### config.mk
export PLATFORM = asap7
export DESIGN_NAME = bar_ram_access
export DESIGN_NICKNAME = d
export VERILOG_FILES = /design/src/rtl/bar_ram_pkg.sv /design/src/rtl/rd_fifo_fwft.sv /design/src/rtl/bar_ram_access.sv
export SDC_FILE = /design/constraint.sdc
export NUM_CORES = 1
export LEC_CHECK = 0
export BUFFER_PORTS_ARGS = -buffer_cell BUFx2_ASAP7_75t_R
export CAP_MARGIN = 15
export CELL_PAD_IN_SITES_DETAIL_PLACEMENT = 1
export CELL_PAD_IN_SITES_GLOBAL_PLACEMENT = 1
export CORE_ASPECT_RATIO = 1.1
export CORE_UTILIZATION = 49
export CORNER = TC
export DETAILED_ROUTE_END_ITERATION = 8
export HOLD_SLACK_MARGIN = 6.0
export MAX_ROUTING_LAYER = M5
export PLACE_DENSITY_LB_ADDON = 0.15
export RECOVER_POWER = 100
export SETUP_SLACK_MARGIN = 20.0
export SYNTH_ARGS = -nofsm -noshare
export SYNTH_HDL_FRONTEND = slang
export SYNTH_SLANG_ARGS = --single-unit
### constraint.sdc
# times in ps, capacitances in fF
create_clock -name clk -period 880 [get_ports clk]
set_input_delay 176 -clock clk [delete_from_list [all_inputs] [get_ports clk]]
set_output_delay 176 -clock clk [all_outputs]
set_load 1 [all_outputs]
### src/rtl/bar_ram_pkg.sv
// Shared types and constants for the BAR2 RAM port-A request sequencer.
package bar_ram_pkg;

  // Cycles from a port-A read issue until ram_douta carries the data.
  localparam int unsigned RAM_RD_LAT = 2;

  // Tag width carried in the read-data FIFO entry; the top's TAG_WIDTH must match.
  localparam int unsigned RD_TAG_WIDTH = 8;

  typedef enum logic [1:0] {
    IDLE  = 2'd0,
    WRITE = 2'd1,
    READ  = 2'd2
  } state_e;

  typedef struct packed {
    logic [127:0]              data;
    logic [RD_TAG_WIDTH-1:0]   tag;
    logic                      last;
  } rd_entry_t;

endpackage

### src/rtl/rd_fifo_fwft.sv
// Synchronous first-word-fall-through FIFO with occupancy count.
// DEPTH must be a power of two so the pointers wrap naturally.
module rd_fifo_fwft #(
  parameter  int unsigned WIDTH = 8,
  parameter  int unsigned DEPTH = 4,
  localparam int unsigned PW    = $clog2(DEPTH),
  localparam int unsigned CW    = PW + 1
) (
  input  logic             clk,
  input  logic             rst,
  input  logic             push_i,
  input  logic [WIDTH-1:0] din_i,
  input  logic             pop_i,
  output logic [WIDTH-1:0] dout_o,
  output logic             empty_o,
  output logic [CW-1:0]    count_o
);

  logic [WIDTH-1:0] mem_q [DEPTH];
  logic [PW-1:0]    wptr_q, wptr_d;
  logic [PW-1:0]    rptr_q, rptr_d;
  logic [CW-1:0]    cnt_q, cnt_d;

  // Next pointer/count values; a simultaneous push and pop leaves the count unchanged.
  always_comb begin
    wptr_d = wptr_q;
    rptr_d = rptr_q;
    cnt_d  = cnt_q;
    if (push_i) wptr_d = wptr_q + PW'(1);
    if (pop_i)  rptr_d = rptr_q + PW'(1);
    case ({push_i, pop_i})
      2'b10:   cnt_d = cnt_q + CW'(1);
      2'b01:   cnt_d = cnt_q - CW'(1);
      default: cnt_d = cnt_q;
    endcase
  end

  // Pointer and count registers.
  always_ff @(posedge clk) begin
    if (rst) begin
      wptr_q <= '0;
      rptr_q <= '0;
      cnt_q  <= '0;
    end else begin
      wptr_q <= wptr_d;
      rptr_q <= rptr_d;
      cnt_q  <= cnt_d;
    end
  end

  // Storage array; contents need no reset since empty_o qualifies the output.
  always_ff @(posedge clk) begin
    if (push_i) mem_q[wptr_q] <= din_i;
  end

  assign dout_o  = mem_q[rptr_q];
  assign empty_o = (cnt_q == '0);
  assign count_o = cnt_q;

endmodule

### src/rtl/bar_ram_access.sv
// Port-A request sequencer for the BAR2 128-bit RAM: turns tagged burst
// requests into per-beat RAM accesses and buffers read data behind a
// credit-limited FWFT FIFO so downstream backpressure never drops a beat.
module bar_ram_access
  import bar_ram_pkg::*;
#(
  parameter int unsigned RAM_DEPTH  = 1024,
  parameter int unsigned ADDR_WIDTH = $clog2(RAM_DEPTH / 4),
  parameter int unsigned FIFO_DEPTH = 4,
  parameter int unsigned TAG_WIDTH  = RD_TAG_WIDTH
) (
  input  logic                  clk,
  input  logic                  rst,
  input  logic                  req_valid,
  output logic                  req_ready,
  input  logic                  req_we,
  input  logic [ADDR_WIDTH-1:0] req_addr,
  input  logic [3:0]            req_len,
  input  logic [TAG_WIDTH-1:0]  req_tag,
  input  logic                  wr_valid,
  output logic                  wr_ready,
  input  logic [127:0]          wr_data,
  input  logic [15:0]           wr_strb,
  output logic                  rd_valid,
  input  logic                  rd_ready,
  output logic [127:0]          rd_data,
  output logic [TAG_WIDTH-1:0]  rd_tag,
  output logic                  rd_last,
  output logic                  ram_ena,
  output logic [15:0]           ram_wea,
  output logic [ADDR_WIDTH-1:0] ram_addra,
  output logic [127:0]          ram_dina,
  input  logic [127:0]          ram_douta,
  output logic                  busy
);

  localparam int unsigned CNT_W    = $clog2(FIFO_DEPTH) + 1;
  localparam int unsigned LAST_STG = RAM_RD_LAT - 1;

  state_e                state_q, state_d;
  logic [ADDR_WIDTH-1:0] addr_q, addr_d;
  logic [3:0]            rem_q, rem_d;
  logic [TAG_WIDTH-1:0]  tag_q, tag_d;

  logic [RAM_RD_LAT-1:0] pv_q, pv_d;
  logic [RAM_RD_LAT-1:0] pl_q, pl_d;
  logic [TAG_WIDTH-1:0]  pt_q [RAM_RD_LAT];
  logic [TAG_WIDTH-1:0]  pt_d [RAM_RD_LAT];

  logic [ADDR_WIDTH-1:0] addr_hold_q, addr_hold_d;
  logic [127:0]          din_hold_q, din_hold_d;

  logic                  wr_beat, rd_issue, credit_ok;
  logic [CNT_W-1:0]      inflight, fifo_cnt;
  logic                  fifo_empty, fifo_push, fifo_pop;
  rd_entry_t             push_e, pop_e;

  // Read credit: issued-but-unpushed beats plus buffered beats must fit the FIFO.
  assign credit_ok = ((inflight + fifo_cnt) < CNT_W'(FIFO_DEPTH));

  // Burst FSM next-state and handshakes; rst gates accesses so a reset
  // cycle never touches the RAM.
  always_comb begin
    state_d   = state_q;
    addr_d    = addr_q;
    rem_d     = rem_q;
    tag_d     = tag_q;
    req_ready = 1'b0;
    wr_ready  = 1'b0;
    wr_beat   = 1'b0;
    rd_issue  = 1'b0;
    case (state_q)
      IDLE: begin
        req_ready = 1'b1;
        if (req_valid) begin
          addr_d  = req_addr;
          rem_d   = req_len;
          tag_d   = req_tag;
          state_d = req_we ? WRITE : READ;
        end
      end
      WRITE: begin
        wr_ready = !rst;
        wr_beat  = wr_valid && !rst;
        if (wr_beat) begin
          addr_d = addr_q + ADDR_WIDTH'(1);
          rem_d  = rem_q - 4'd1;
          if (rem_q == 4'd0) state_d = IDLE;
        end
      end
      READ: begin
        rd_issue = credit_ok && !rst;
        if (rd_issue) begin
          addr_d = addr_q + ADDR_WIDTH'(1);
          rem_d  = rem_q - 4'd1;
          if (rem_q == 4'd0) state_d = IDLE;
        end
      end
      default: state_d = IDLE;
    endcase
  end

  // Read-latency tracking pipeline and in-flight count.
  always_comb begin
    pv_d[0] = rd_issue;
    pl_d[0] = rd_issue && (rem_q == 4'd0);
    pt_d[0] = tag_q;
    for (int unsigned i = 1; i < RAM_RD_LAT; i++) begin
      pv_d[i] = pv_q[i-1];
      pl_d[i] = pl_q[i-1];
      pt_d[i] = pt_q[i-1];
    end
    inflight = '0;
    for (int unsigned i = 0; i < RAM_RD_LAT; i++) begin
      inflight = inflight + CNT_W'(pv_q[i]);
    end
  end

  // Port-A drive; address and write data hold their last value between accesses.
  always_comb begin
    ram_ena     = wr_beat | rd_issue;
    ram_wea     = wr_beat ? wr_strb : '0;
    ram_addra   = ram_ena ? addr_q : addr_hold_q;
    ram_dina    = wr_beat ? wr_data : din_hold_q;
    addr_hold_d = ram_addra;
    din_hold_d  = ram_dina;
  end

  // All sequencer state; reset discards any burst and in-flight reads.
  always_ff @(posedge clk) begin
    if (rst) begin
      state_q     <= IDLE;
      addr_q      <= '0;
      rem_q       <= '0;
      tag_q       <= '0;
      pv_q        <= '0;
      pl_q        <= '0;
      addr_hold_q <= '0;
      din_hold_q  <= '0;
      for (int unsigned i = 0; i < RAM_RD_LAT; i++) pt_q[i] <= '0;
    end else begin
      state_q     <= state_d;
      addr_q      <= addr_d;
      rem_q       <= rem_d;
      tag_q       <= tag_d;
      pv_q        <= pv_d;
      pl_q        <= pl_d;
      addr_hold_q <= addr_hold_d;
      din_hold_q  <= din_hold_d;
      for (int unsigned i = 0; i < RAM_RD_LAT; i++) pt_q[i] <= pt_d[i];
    end
  end

  // FIFO push from the final pipeline stage, pop on downstream handshake.
  always_comb begin
    fifo_push   = pv_q[LAST_STG];
    push_e.data = ram_douta;
    push_e.tag  = pt_q[LAST_STG];
    push_e.last = pl_q[LAST_STG];
    rd_valid    = !fifo_empty;
    fifo_pop    = rd_valid && rd_ready;
    rd_data     = rd_valid ? pop_e.data : '0;
    rd_tag      = rd_valid ? pop_e.tag  : '0;
    rd_last     = rd_valid && pop_e.last;
    busy        = (state_q != IDLE) || (|pv_q) || !fifo_empty;
  end

  rd_fifo_fwft #(
    .WIDTH ($bits(rd_entry_t)),
    .DEPTH (FIFO_DEPTH)
  ) u_rd_fifo (
    .clk     (clk),
    .rst     (rst),
    .push_i  (fifo_push),
    .din_i   (push_e),
    .pop_i   (fifo_pop),
    .dout_o  (pop_e),
    .empty_o (fifo_empty),
    .count_o (fifo_cnt)
  );

endmodule

### asap7_excerpts/config.mk
# Some lines of asap7/config.mk
# A value set with ?= is a default, which the design's own settings replace.
export DONT_USE_CELLS          = *x1p*_ASAP7* *xp*_ASAP7*
export DONT_USE_CELLS          += SDF* ICG*
export MIN_ROUTING_LAYER       ?= M2
export MIN_CLK_ROUTING_LAYER   ?= M4
export MAX_ROUTING_LAYER       ?= M7
### asap7_excerpts/tech.lef
# Some lines of asap7/lef/asap7_tech_1x_201209.lef
LAYER M2
  TYPE ROUTING ;
  DIRECTION HORIZONTAL ;
  WIDTH 0.018 ;
  PITCH 0.045 0.036 ;
END M2
LAYER M3
  TYPE ROUTING ;
  DIRECTION VERTICAL ;
  PITCH 0.036 ;
  WIDTH 0.018 ;
END M3
LAYER M4
  TYPE ROUTING ;
  DIRECTION HORIZONTAL ;
  PITCH 0.048 ;
  WIDTH 0.024 ;
END M4
LAYER M5
  TYPE ROUTING ;
  DIRECTION VERTICAL ;
  PITCH 0.048 ;
  WIDTH 0.024 ;
END M5
LAYER M6
  TYPE ROUTING ;
  DIRECTION HORIZONTAL ;
  PITCH 0.064 ;
  WIDTH 0.032 ;
END M6
LAYER M7
  TYPE ROUTING ;
  DIRECTION VERTICAL ;
  PITCH 0.064 ;
  WIDTH 0.032 ;
  TYPE ROUTING ;
  DIRECTION VERTICAL ;
END M7
# Some lines of asap7/lef/asap7sc7p5t_28_R_1x_220121a.lef
SITE asap7sc7p5t
  CLASS CORE ;
  SIZE 0.054 BY 0.270 ;
END asap7sc7p5t
### asap7_excerpts/setRC.tcl
# Some lines of asap7/setRC.tcl
# Resistance in kohm and capacitance in fF, per um of wire. Final timing uses extracted values instead.
set_layer_rc -layer M2 -resistance 4.62311E-02 -capacitance 1.84542E-01
set_layer_rc -layer M3 -resistance 3.63251E-02 -capacitance 1.53955E-01
set_layer_rc -layer M4 -resistance 2.03083E-02 -capacitance 1.89434E-01
set_layer_rc -layer M5 -resistance 1.93005E-02 -capacitance 1.71593E-01
set_layer_rc -layer M6 -resistance 1.18619E-02 -capacitance 1.76146E-01
set_layer_rc -layer M7 -resistance 1.25311E-02 -capacitance 1.47030E-01
set_wire_rc -signal -resistance 3.23151E-02 -capacitance 1.73323E-01
set_wire_rc -clock -resistance 5.13971E-02 -capacitance 1.44549E-01
### asap7_excerpts/cells.lib
/* Parts of the Liberty data used for synthesis and timing (excerpt, values as in the source). It
   holds, for a selection of cell families, the type with the most total area after synthesis of run
   1. Some cells of the worst setup path after synthesis of run 1 are included. Delay tables are
   given for some arcs of that path. Further tables are examples, with their first few index points
   only. All files have the units and conditions of the first. Everything else is left out. */
/* asap7/lib/NLDM/asap7sc7p5t_AO_RVT_TT_nldm_211120.lib.gz */
library (asap7sc7p5t_AO_RVT_TT_nldm_211120) {
  delay_model : table_lookup;
  capacitive_load_unit (1,ff);
  leakage_power_unit : "1pW";
  time_unit : "1ps";
  voltage_unit : "1V";
  input_threshold_pct_fall : 50;
  input_threshold_pct_rise : 50;
  nom_temperature : 25;
  nom_voltage : 0.7;
  output_threshold_pct_fall : 50;
  output_threshold_pct_rise : 50;
  slew_lower_threshold_pct_fall : 10;
  slew_lower_threshold_pct_rise : 10;
  slew_upper_threshold_pct_fall : 90;
  slew_upper_threshold_pct_rise : 90;
  operating_conditions (PVT_0P7V_25C) {
    process : 1;
    temperature : 25;
    voltage : 0.7;
  }
  cell (AO21x1_ASAP7_75t_R) {
    area : 0.08748;
    leakage_power () {
      value : 121.333;
    }
    pin (Y) {
      direction : output;
      function : "(A1 * A2) + (B)";
      max_capacitance : 46.08;
    }
    pin (A1) {
      direction : input;
      capacitance : 0.556025;
      rise_capacitance : 0.556025;
      fall_capacitance : 0.547479;
    }
    pin (A2) {
      direction : input;
      capacitance : 0.57002;
      rise_capacitance : 0.57002;
      fall_capacitance : 0.56961;
    }
    pin (B) {
      direction : input;
      capacitance : 0.570737;
      rise_capacitance : 0.56451;
      fall_capacitance : 0.570737;
    }
  }
}
/* asap7/lib/NLDM/asap7sc7p5t_INVBUF_RVT_TT_nldm_220122.lib.gz */
library (asap7sc7p5t_INVBUF_RVT_TT_nldm_211120) {
  lu_table_template (delay_template_7x7_x1) {
    variable_1 : input_net_transition;
    variable_2 : total_output_net_capacitance;
  }
  cell (BUFx2_ASAP7_75t_R) {
    area : 0.0729;
    pin (Y) {
      direction : output;
      function : "A";
      max_capacitance : 92.16;
      timing () {
        related_pin : "A";
        timing_sense : positive_unate;
        timing_type : combinational;
        cell_rise (delay_template_7x7_x1) {
          index_1 ("5, 10, 20, 40, 80, 160, 320");
          index_2 ("1.44, 2.88, 5.76, 11.52, 23.04, 46.08, 92.16");
          values ( \
            "17.1391, 20.4947, 26.5415, 38.1179, 60.9729, 106.576, 197.685", \
            "18.9382, 22.2233, 28.3809, 39.8884, 62.7182, 108.327, 199.436", \
            "22.2077, 25.515, 31.5351, 43.0399, 65.9169, 111.526, 202.637", \
            "27.6291, 31.04, 37.1229, 48.6769, 71.4952, 117.088, 208.215", \
            "34.9755, 38.488, 44.615, 56.2311, 79.1033, 124.755, 215.846", \
            "44.65, 48.4698, 54.6971, 66.3408, 89.2373, 135.164, 226.117", \
            "56.8816, 61.3067, 67.9985, 79.7046, 102.412, 148.057, 239.265" \
          );
        }
      }
    }
    pin (A) {
      direction : input;
      capacitance : 0.534279;
      rise_capacitance : 0.534279;
      fall_capacitance : 0.53423;
    }
  }
  cell (INVx2_ASAP7_75t_R) {
    area : 0.05832;
    pin (Y) {
      direction : output;
      function : "!A";
      max_capacitance : 92.16;
      timing () {
        related_pin : "A";
        timing_sense : negative_unate;
        timing_type : combinational;
        cell_rise (delay_template_7x7_x1) {
          index_1 ("5, 10, 20, 40, 80, 160, 320");
          index_2 ("1.44, 2.88, 5.76, 11.52, 23.04, 46.08, 92.16");
          values ( \
            "6.49347, 9.41474, 15.2047, 26.5584, 49.3146, 94.8683, 185.85", \
            "8.27935, 11.1874, 16.9408, 28.3718, 51.0889, 96.5722, 187.521", \
            "11.0707, 14.8192, 20.7805, 32.1129, 54.7735, 100.292, 191.147", \
            "14.8689, 20.0835, 27.8112, 39.6002, 62.1793, 107.58, 198.812", \
            "20.0249, 27.2426, 38.1003, 53.869, 77.4781, 122.866, 213.88", \
            "27.0267, 36.9854, 52.263, 74.0819, 105.708, 153.744, 243.782", \
            "36.7686, 50.5268, 71.2707, 101.886, 145.512, 209.626, 305.512" \
          );
        }
      }
    }
    pin (A) {
      direction : input;
      capacitance : 1.19281;
      rise_capacitance : 1.19281;
      fall_capacitance : 1.19161;
    }
  }
}
/* asap7/lib/NLDM/asap7sc7p5t_SEQ_RVT_TT_nldm_220123.lib */
library (asap7sc7p5t_SEQ_RVT_TT_nldm_220123) {
  power_lut_template (passive_power_template_7x1) {
    variable_1 : input_transition_time;
  }
  cell (DFFHQNx1_ASAP7_75t_R) {
    area : 0.2916;
    leakage_power () {
      value : 229.737;
    }
    pin (QN) {
      direction : output;
      function : "IQN";
      max_capacitance : 46.08;
    }
    pin (CLK) {
      direction : input;
      capacitance : 0.474736;
      rise_capacitance : 0.474467;
      fall_capacitance : 0.474736;
      internal_power () {
        when : "(!D * !QN)";
        fall_power (passive_power_template_7x1) {
          index_1 ("5, 10");
          values ( \
            "0.573837, 0.570405" \
          );
        }
      }
    }
    pin (D) {
      direction : input;
      capacitance : 0.558822;
      rise_capacitance : 0.558822;
      fall_capacitance : 0.555706;
    }
    ff (IQN,IQNN) {
      clocked_on : "CLK";
      next_state : "!D";
    }
  }
}
/* asap7/lib/NLDM/asap7sc7p5t_SIMPLE_RVT_TT_nldm_211120.lib.gz */
library (asap7sc7p5t_SIMPLE_RVT_TT_nldm_211120) {
  lu_table_template (delay_template_7x7_x1) {
    variable_1 : input_net_transition;
    variable_2 : total_output_net_capacitance;
  }
  cell (AND2x2_ASAP7_75t_R) {
    area : 0.08748;
    leakage_power () {
      value : 149.786;
    }
    pin (Y) {
      direction : output;
      function : "(A * B)";
      max_capacitance : 92.16;
      timing () {
        related_pin : "B";
        timing_sense : positive_unate;
        timing_type : combinational;
        cell_rise (delay_template_7x7_x1) {
          index_1 ("5, 10, 20, 40, 80, 160, 320");
          index_2 ("1.44, 2.88, 5.76, 11.52, 23.04, 46.08, 92.16");
          values ( \
            "19.3874, 22.9997, 29.2926, 41.028, 63.9819, 109.645, 200.823", \
            "21.042, 24.6474, 30.9179, 42.684, 65.5665, 111.298, 202.421", \
            "24.0901, 27.6689, 33.958, 45.7099, 68.6626, 114.338, 205.529", \
            "29.1856, 32.8519, 39.2134, 50.9233, 73.883, 119.549, 210.757", \
            "35.9253, 39.6315, 46.0417, 57.8838, 80.9535, 126.654, 217.862", \
            "44.7857, 48.6958, 55.1477, 66.9493, 90.0904, 136.087, 227.247", \
            "55.5272, 59.9823, 66.7524, 78.5316, 101.355, 147.208, 238.648" \
          );
        }
      }
    }
    pin (A) {
      direction : input;
      capacitance : 0.483326;
      rise_capacitance : 0.483326;
      fall_capacitance : 0.470103;
    }
    pin (B) {
      direction : input;
      capacitance : 0.526322;
      rise_capacitance : 0.526025;
      fall_capacitance : 0.526322;
    }
  }
}
* Use of the excerpt's cells after synthesis of run 1
Cells by type:
- DFFHQNx1 | count 735, total area 214.326 sq um
- AO21x1 | count 564, total area 49.339 sq um
- AND2x2 | count 424, total area 37.092 sq um
- BUFx2 | count 262, total area 19.100 sq um
- INVx2 | count 2, total area 0.117 sq um
- other types (26) | count 1706, total area 152.696 sq um
- all cells | count 3693, total area 472.669 sq um

* Slew, load and delay along the worst setup path after synthesis of run 1
OpenSTA, ideal clock, no wires.
Start of the path: kind input port to output port, input arrival 176.0 ps
Arc by arc:
- BUFx3 | arc A -> Y, edges fall -> fall, slew at the input 0.0 ps, load capacitance 6.18 fF, arc delay 21.4 ps
- INVx2 | arc A -> Y, edges fall -> rise, slew at the input 18.4 ps, load capacitance 2.17 fF, arc delay 12.5 ps
- AND4x1 | arc D -> Y, edges rise -> rise, slew at the input 14.2 ps, load capacitance 1.83 fF, arc delay 37.2 ps
- BUFx6f | arc A -> Y, edges rise -> rise, slew at the input 24.4 ps, load capacitance 11.99 fF, arc delay 27.8 ps
- BUFx12f | arc A -> Y, edges rise -> rise, slew at the input 22.0 ps, load capacitance 7.46 fF, arc delay 21.4 ps
- BUFx3 | arc A -> Y, edges rise -> rise, slew at the input 11.0 ps, load capacitance 5.41 fF, arc delay 23.5 ps
- BUFx2 | arc A -> Y, edges rise -> rise, slew at the input 20.0 ps, load capacitance 5.26 fF, arc delay 30.5 ps
- AND2x2 | arc B -> Y, edges rise -> rise, slew at the input 26.9 ps, load capacitance 1.00 fF, arc delay 24.7 ps
At the end point: arrival 375.1 ps, required time 704.0 ps, path slack 328.9 ps

==> results of run 1 <==
[kinds of logic (layout without fill, tap and decap cells)]
| group | Yosys count | after routing | share of synthesized area |
|---|---|---|---|
| buf+inv | 593 | 992 | 0.07653 |
| xor+xnor | 6 | 6 | 0.002036 |
| compound gates | 1163 | 1163 | 0.2461 |
| flops | 735 | 735 | 0.4534 |
| fa+ha+maj | 1 | 1 | 0.0002776 |
| simple gates | 1195 | 1195 | 0.2217 |
[layout by cell type, fill, tap and decap left out, types with 3 or more instances in the layout]
cell type  count
AND2x2       424
AND3x1        22
AND4x1         6
AO21x1       565
AO21x2        90
AO22x1        10
AO32x1        12
AOI211x1       8
AOI21x1       28
BUFx10         9
BUFx16f       38
BUFx2        614
BUFx3          3
BUFx4f        16
BUFx6f         4
BUFx8          5
DFFHQNx1     733
INVx1        294
NAND2x1      309
NOR2x1       415
OA211x2      282
OA21x2       162
OAI21x1        4
OR3x1         12
OR4x1          4
XOR2x2         4
[stage by stage]
stage | worst slack (ps) | total power, µW | cells
after floorplan | 328.9 | 1558 | 3693
after global placement | 194.9 | 1626 | 4315
after detailed placement | 190.7 | 1630 | 4315
after CTS | 176.2 | 2357 | 4390
after global routing | 62.26 | 2405 | 4393
final | 83.74 | 2344 | 4393
[metal layers]
metal,wire length (µm),vias to the layer above,GRT usage
M1,-,12800,-
M2,4316,17260,0.2655
M3,4775,1425,0.2187
M4,1314,404,0.05892
M5,730,0,0.04712
M6,0,0,-
M7,0,-,-
[flip-flops by register name (all words and copies together) (netlist names), named ones only]
signal             flops
u_rd_fifo.wptr_q       2
rem_q                  4
addr_hold_q            8
addr_q                 8
pt_q                  16
u_rd_fifo.mem_q      548
din_hold_q           128
pv_q                   2
u_rd_fifo.count_o      3
u_rd_fifo.rptr_q       2
tag_q                  8
state_q                2
pl_q                   2
[power by group through the flow]
| stage | combinational, µW | sequential (µW) | clock, µW |
|---|---|---|---|
| 2_1_floorplan | 313 | 1250 | 0 |
| 3_3_place_gp | 373 | 1250 | 0 |
| 3_5_place_dp | 377 | 1250 | 0 |
| 4_1_cts | 379 | 1220 | 757 |
| 5_1_grt | 400 | 1220 | 782 |
| 6_report | 378 | 1220 | 747 |
[final timing paths]
check                                                         end  slack [ps]                   from
worst max-delay path                                 ram_addra[6]          84                    rst
worst min-delay path                       pt_q[0][10]$_SDFF_PP0_          41  pt_q[0][2]$_SDFF_PP0_
worst max register to register  u_rd_fifo.mem_q[1][102]$_DFFE_PP_         120     pv_q[1]$_SDFF_PP0_
worst min register to register             pt_q[0][10]$_SDFF_PP0_          41  pt_q[0][2]$_SDFF_PP0_
[cell type report]
type,instances,share of cell area
Clock inverter,4,0.001702
Clock buffer,71,0.03245
Sequential cell,735,0.4103
Tap cell,301,0.01680
Inverter,297,0.02503
Multi-Input combinational cell,2365,0.4251
Timing Repair Buffer,620,0.08860
[synthesized netlist by cell type (3+ instances only)]
cell type | count | area (µm²)
BUFx3 | 18 | 1.575
AND3x1 | 22 | 1.925
NAND2x1 | 308 | 26.94
AND2x2 | 424 | 37.09
OA211x2 | 282 | 32.89
OR3x1 | 12 | 1.050
OAI21x1 | 4 | 0.4666
AO21x2 | 91 | 9.287
XOR2x2 | 4 | 0.6415
AO21x1 | 564 | 49.34
OR4x1 | 4 | 0.4082
NOR2x1 | 415 | 36.30
AOI211x1 | 8 | 1.400
AOI21x1 | 28 | 3.266
BUFx4f | 3 | 0.3499
BUFx2 | 262 | 19.10
AND4x1 | 6 | 0.6124
AO22x1 | 10 | 1.312
DFFHQNx1 | 735 | 214.3
AO32x1 | 12 | 1.400
BUFx6f | 11 | 1.604
INVx1 | 295 | 12.90
OA21x2 | 162 | 16.53
[worst max-delay path, stage by stage]
cell and delay [ps]:
BUFx2 44, BUFx2 82, OR3x1 43, AO21x1 73
NAND2x1 127, AOI21x1 26, BUFx2 28
==> run metrics, run 1 <==
status finished, violations left; failing checks capacitance limit, slew limit; Critical Path RT a little over 700 ps; routed vias/inst between 7 and 8; hold depth 1; IO Pins between 500 and 600; Avg WL per Cell ~2.5 µm; Comb power frac 0.161; NetSw 567.1 µW; Initial Utilization 0.4939; CTS Buf Count 41; TritonCTS clock tree built; CP arrival 620 ps; sequential power share 0.520; first-pass GRT wire length 16710 µm; syn_nets 3991; routability cong. 0.6582; FMAX 1.256 GHz; Chip Height 34.57 µm; Pre-antenna DRT Iters 5; cell-internal power approximately 1800 µW; row count 120; worst skew pair latency 102 ps; antenna fix cells 0; Worst Reg-to-Reg Cells 7; chip width 31.61 µm; vias in the first global route 30.50k; Post-Synthesis Cells roughly 3.7k; RSZ-0062 raised after global routing false; Syn Area/Cell 0.1280 µm²; Clock Tree Buf Depth 3; antenna-violating nets left 0; Congestion Overflow GR 0; synthesized flop and latch total approximately 740; Slew HR -1.263; DIE AREA 1093 µm²; actual slew at the worst max-slew pin between 700 and 800 ps; fin crit share 0.9048; Netlist Area Pre-Place 472.7 µm²; worst hold slack slightly above 40 ps; area delta synth->final 10.54%; Seq/Total Area, Yosys 0.4534; layout cell share with drive strength beyond 1 0.4074; Post-synth ARST share 0; Hold WC Path Type flop to flop; via count 31.89k; register area 214.4 µm²; global router's overall resource usage 0.1553; Final Critical Period 796.3 ps; fin nets 4358; Main synth FF type DFFHQNx1; dpl cell area around 510 µm²; startpoint types primary input; Iteration-0 DRC Markers 789; clock power share 0.319; clk root buf BUFx8; P_leak between 0.5 and 0.6 µW; Max Cap Viol 4; clock skew ~12 ps; PD cells 4486 nW/µm²; H-tree depth 2; max-slew violations 982; filler instances between 6k and 7k; WS Path Type primary input to primary output; I/O Buffers ~590; post-CTS setup buffers 0; Yosys Warn Count 1; largest net degree at the start of global routing 195; CTS-repair resized insts 0; endpoints failing setup 0; count of cell types in the netlist 31; post-route cell area 522.5 µm²; core box area about 960 µm²; crit-path max FO 28; Core Util, Final 0.5459; clock slew at reported path FFs approximately 17 ps; Final Hold Viols 0; Hold Buf Count CTS 0; maximum VDD drop between 1.5 and 2 mV; switch share 0.2419; post-route setup TNS 0 ps; multi-input logic area 222.1 µm²; Final HPWL DP 7029 µm; DRT Wirelength ~11000 µm; drt drc 0; Num Clock Sinks 735; Setup crit end kind primary output
(Power assumes the default switching activity.)
==> run 2: changes to the inputs <==
CELL_PAD_IN_SITES_GLOBAL_PLACEMENT = 2   (was 1)
CORE_MARGIN = 0.75   (was not set)
CORE_UTILIZATION = 40   (was 49)
==> run metrics, run 2 (synthesis results as in run 1) <==
M3 WL between 4000 and 5000 µm; Clock Tree Buf Depth 3; clk root buf BUFx8; largest net degree at the start of global routing ~160; Final Non-Filler Cells 4422; vias in the first global route 30.01k; H-tree depth 2; most flop-heavy register u_rd_fifo.mem_q; cells along the critical path INVx1 > AND3x1 > BUFx2 > BUFx2 > NOR2x1 > AO21x1; I/O Buffers 591; r2r setup slk 138 ps; filler instances 7555; actual slew at the worst max-slew pin between 700 and 800 ps; status finished, violations left; post-CTS setup buffers 0; FMAX 1.347 GHz; Final HPWL DP 6665 µm; Hold WC Path Type flop to flop; critical path's largest stage delay 222 ps; area delta synth->final 10.81%; crit-path leading delay family buffers and inverters; dpl cells 4349; Setup crit end kind flop; core box area 1175 µm²; max FFs per register around 550; fin nets 4357; routability cong. 0.5987; RR Startpoint pv_q[1]$_SDFF_PP0_; CTS Buf Count 41; startpoint types flop; Max Cap Viol 3; global router's overall resource usage 0.1317; via count around 31k; Critical Path RT 970 ps; Largest regs u_rd_fifo.mem_q (548), din_hold_q (128), pt_q (16); CP arrival 832 ps; post-route setup TNS 0 ps; Worst Reg-to-Reg Cells 6; multi-input logic area 222.2 µm²; endpoints failing setup 0; critical path depth 6; Congestion Overflow GR 0; critical path's slowest cell BUFx2; maximum VDD drop 2.852 mV; Hold Buf Count CTS 0; PD cells 4526 nW/µm²; IO Pins 592; Pwr Total 2371 µW; Buf/Inv on CP 3; drt drc 0; DRT Wirelength around 11000 µm; register area between 200 and 250 µm²; Avg WL per Cell 2.509 µm; crit path launch pv_q[1]$_SDFF_PP0_; clock slew at reported path FFs ~20 ps; Final Hold Viols 0; antenna fix cells 0; Num Clock Sinks 735; clock skew 10.23 ps; P_leak 0.5359 µW; DIE AREA between 1000 and 1500 µm²; r2r endpoint u_rd_fifo.mem_q[0][103]$_DFFE_PP_; crit-path max FO 93; fin crit share 0.8435; worst skew pair latency 101 ps; row count 133; HP Start pl_q[0]$_SDFF_PP0_; Core Util, Final 0.4457; Pre-antenna DRT Iters 5; CTS-repair resized insts 0; most frequent cells in the layout 733 x DFFHQNx1, 608 x BUFx2, 565 x AO21x1, 424 x AND2x2, 415 x NOR2x1; Final Critical Period 742.3 ps; M4 wire length 998 µm; RSZ-0062 raised after global routing false; max-slew violations 929; Place WS 216.9 ps; first-pass GRT wire length 16560 µm; TritonCTS clock tree built; worst setup margin 137.7 ps; Worst Setup EP u_rd_fifo.mem_q[0][103]$_DFFE_PP_; routed vias/inst 7.112; chip width 34.28 µm; antenna-violating nets left 0; cell mode on critical path BUFx2; commonest non-fill, non-tap cell in the layout DFFHQNx1; Initial Utilization 0.4022; failing checks capacitance limit, slew limit; Slew HR -1.316; DRT M2 WL 4836 µm; Chip Height 37.55 µm; layout cell share with drive strength beyond 1 0.4069; Iteration-0 DRC Markers 692; WS Path Type flop to flop
[run 2: cell types whose count changed in the layout (fill, tap and decap cells not counted), sizes merged]
cell	delta
BUF	-9
INV	+8
CKINVDC	-2
[run 2: how the worst min path moves through the flow]
stage                              to  slack [ps]  cells past startpoint
3_3_place_gp   pt_q[0][10]$_SDFF_PP0_          49                      1
4_1_cts            pl_q[1]$_SDFF_PP0_          41                      1
6_report           pl_q[1]$_SDFF_PP0_          41                      1
3_5_place_dp   pt_q[0][11]$_SDFF_PP0_          49                      1
2_1_floorplan      pl_q[1]$_SDFF_PP0_          49                      1
5_1_grt            pl_q[1]$_SDFF_PP0_          42                      1
[run 2: report_power, final]
| group | switching (µW) | internal [µW] | leakage (µW) |
|---|---|---|---|
| registers | 71.5 | 1140 | 0.164 |
| clock network | 362 | 416 | 0.0279 |
| logic | 143 | 234 | 0.344 |
[run 2: cell type report]
| type | count | area share |
|---|---|---|
| inverters | 297 | 0.02491 |
| multi-input cells | 2365 | 0.4242 |
| flip-flops and latches | 735 | 0.4093 |
| repair buffers | 619 | 0.08838 |
| clock inverters | 10 | 0.001976 |
| well taps | 333 | 0.01854 |
| clock buffers | 63 | 0.03271 |
[run 2: routing by layer]
metal,track usage,part of all wire,vias to the layer above
M1,-,-,12800
M3,0.1853,0.42,1223
M6,-,0,0
M5,0.03109,0.052,0
M7,-,0,-
M4,0.04111,0.090,376
M2,0.2410,0.44,17060
[run 2: through the flow]
step	hold slack, ps	area [µm²]
finish	40.93	523.8
floorplan	48.86	472.7
global placement	48.83	506.4
detailed placement	49.37	506.4
global route	41.71	523.8
CTS	40.61	524.5
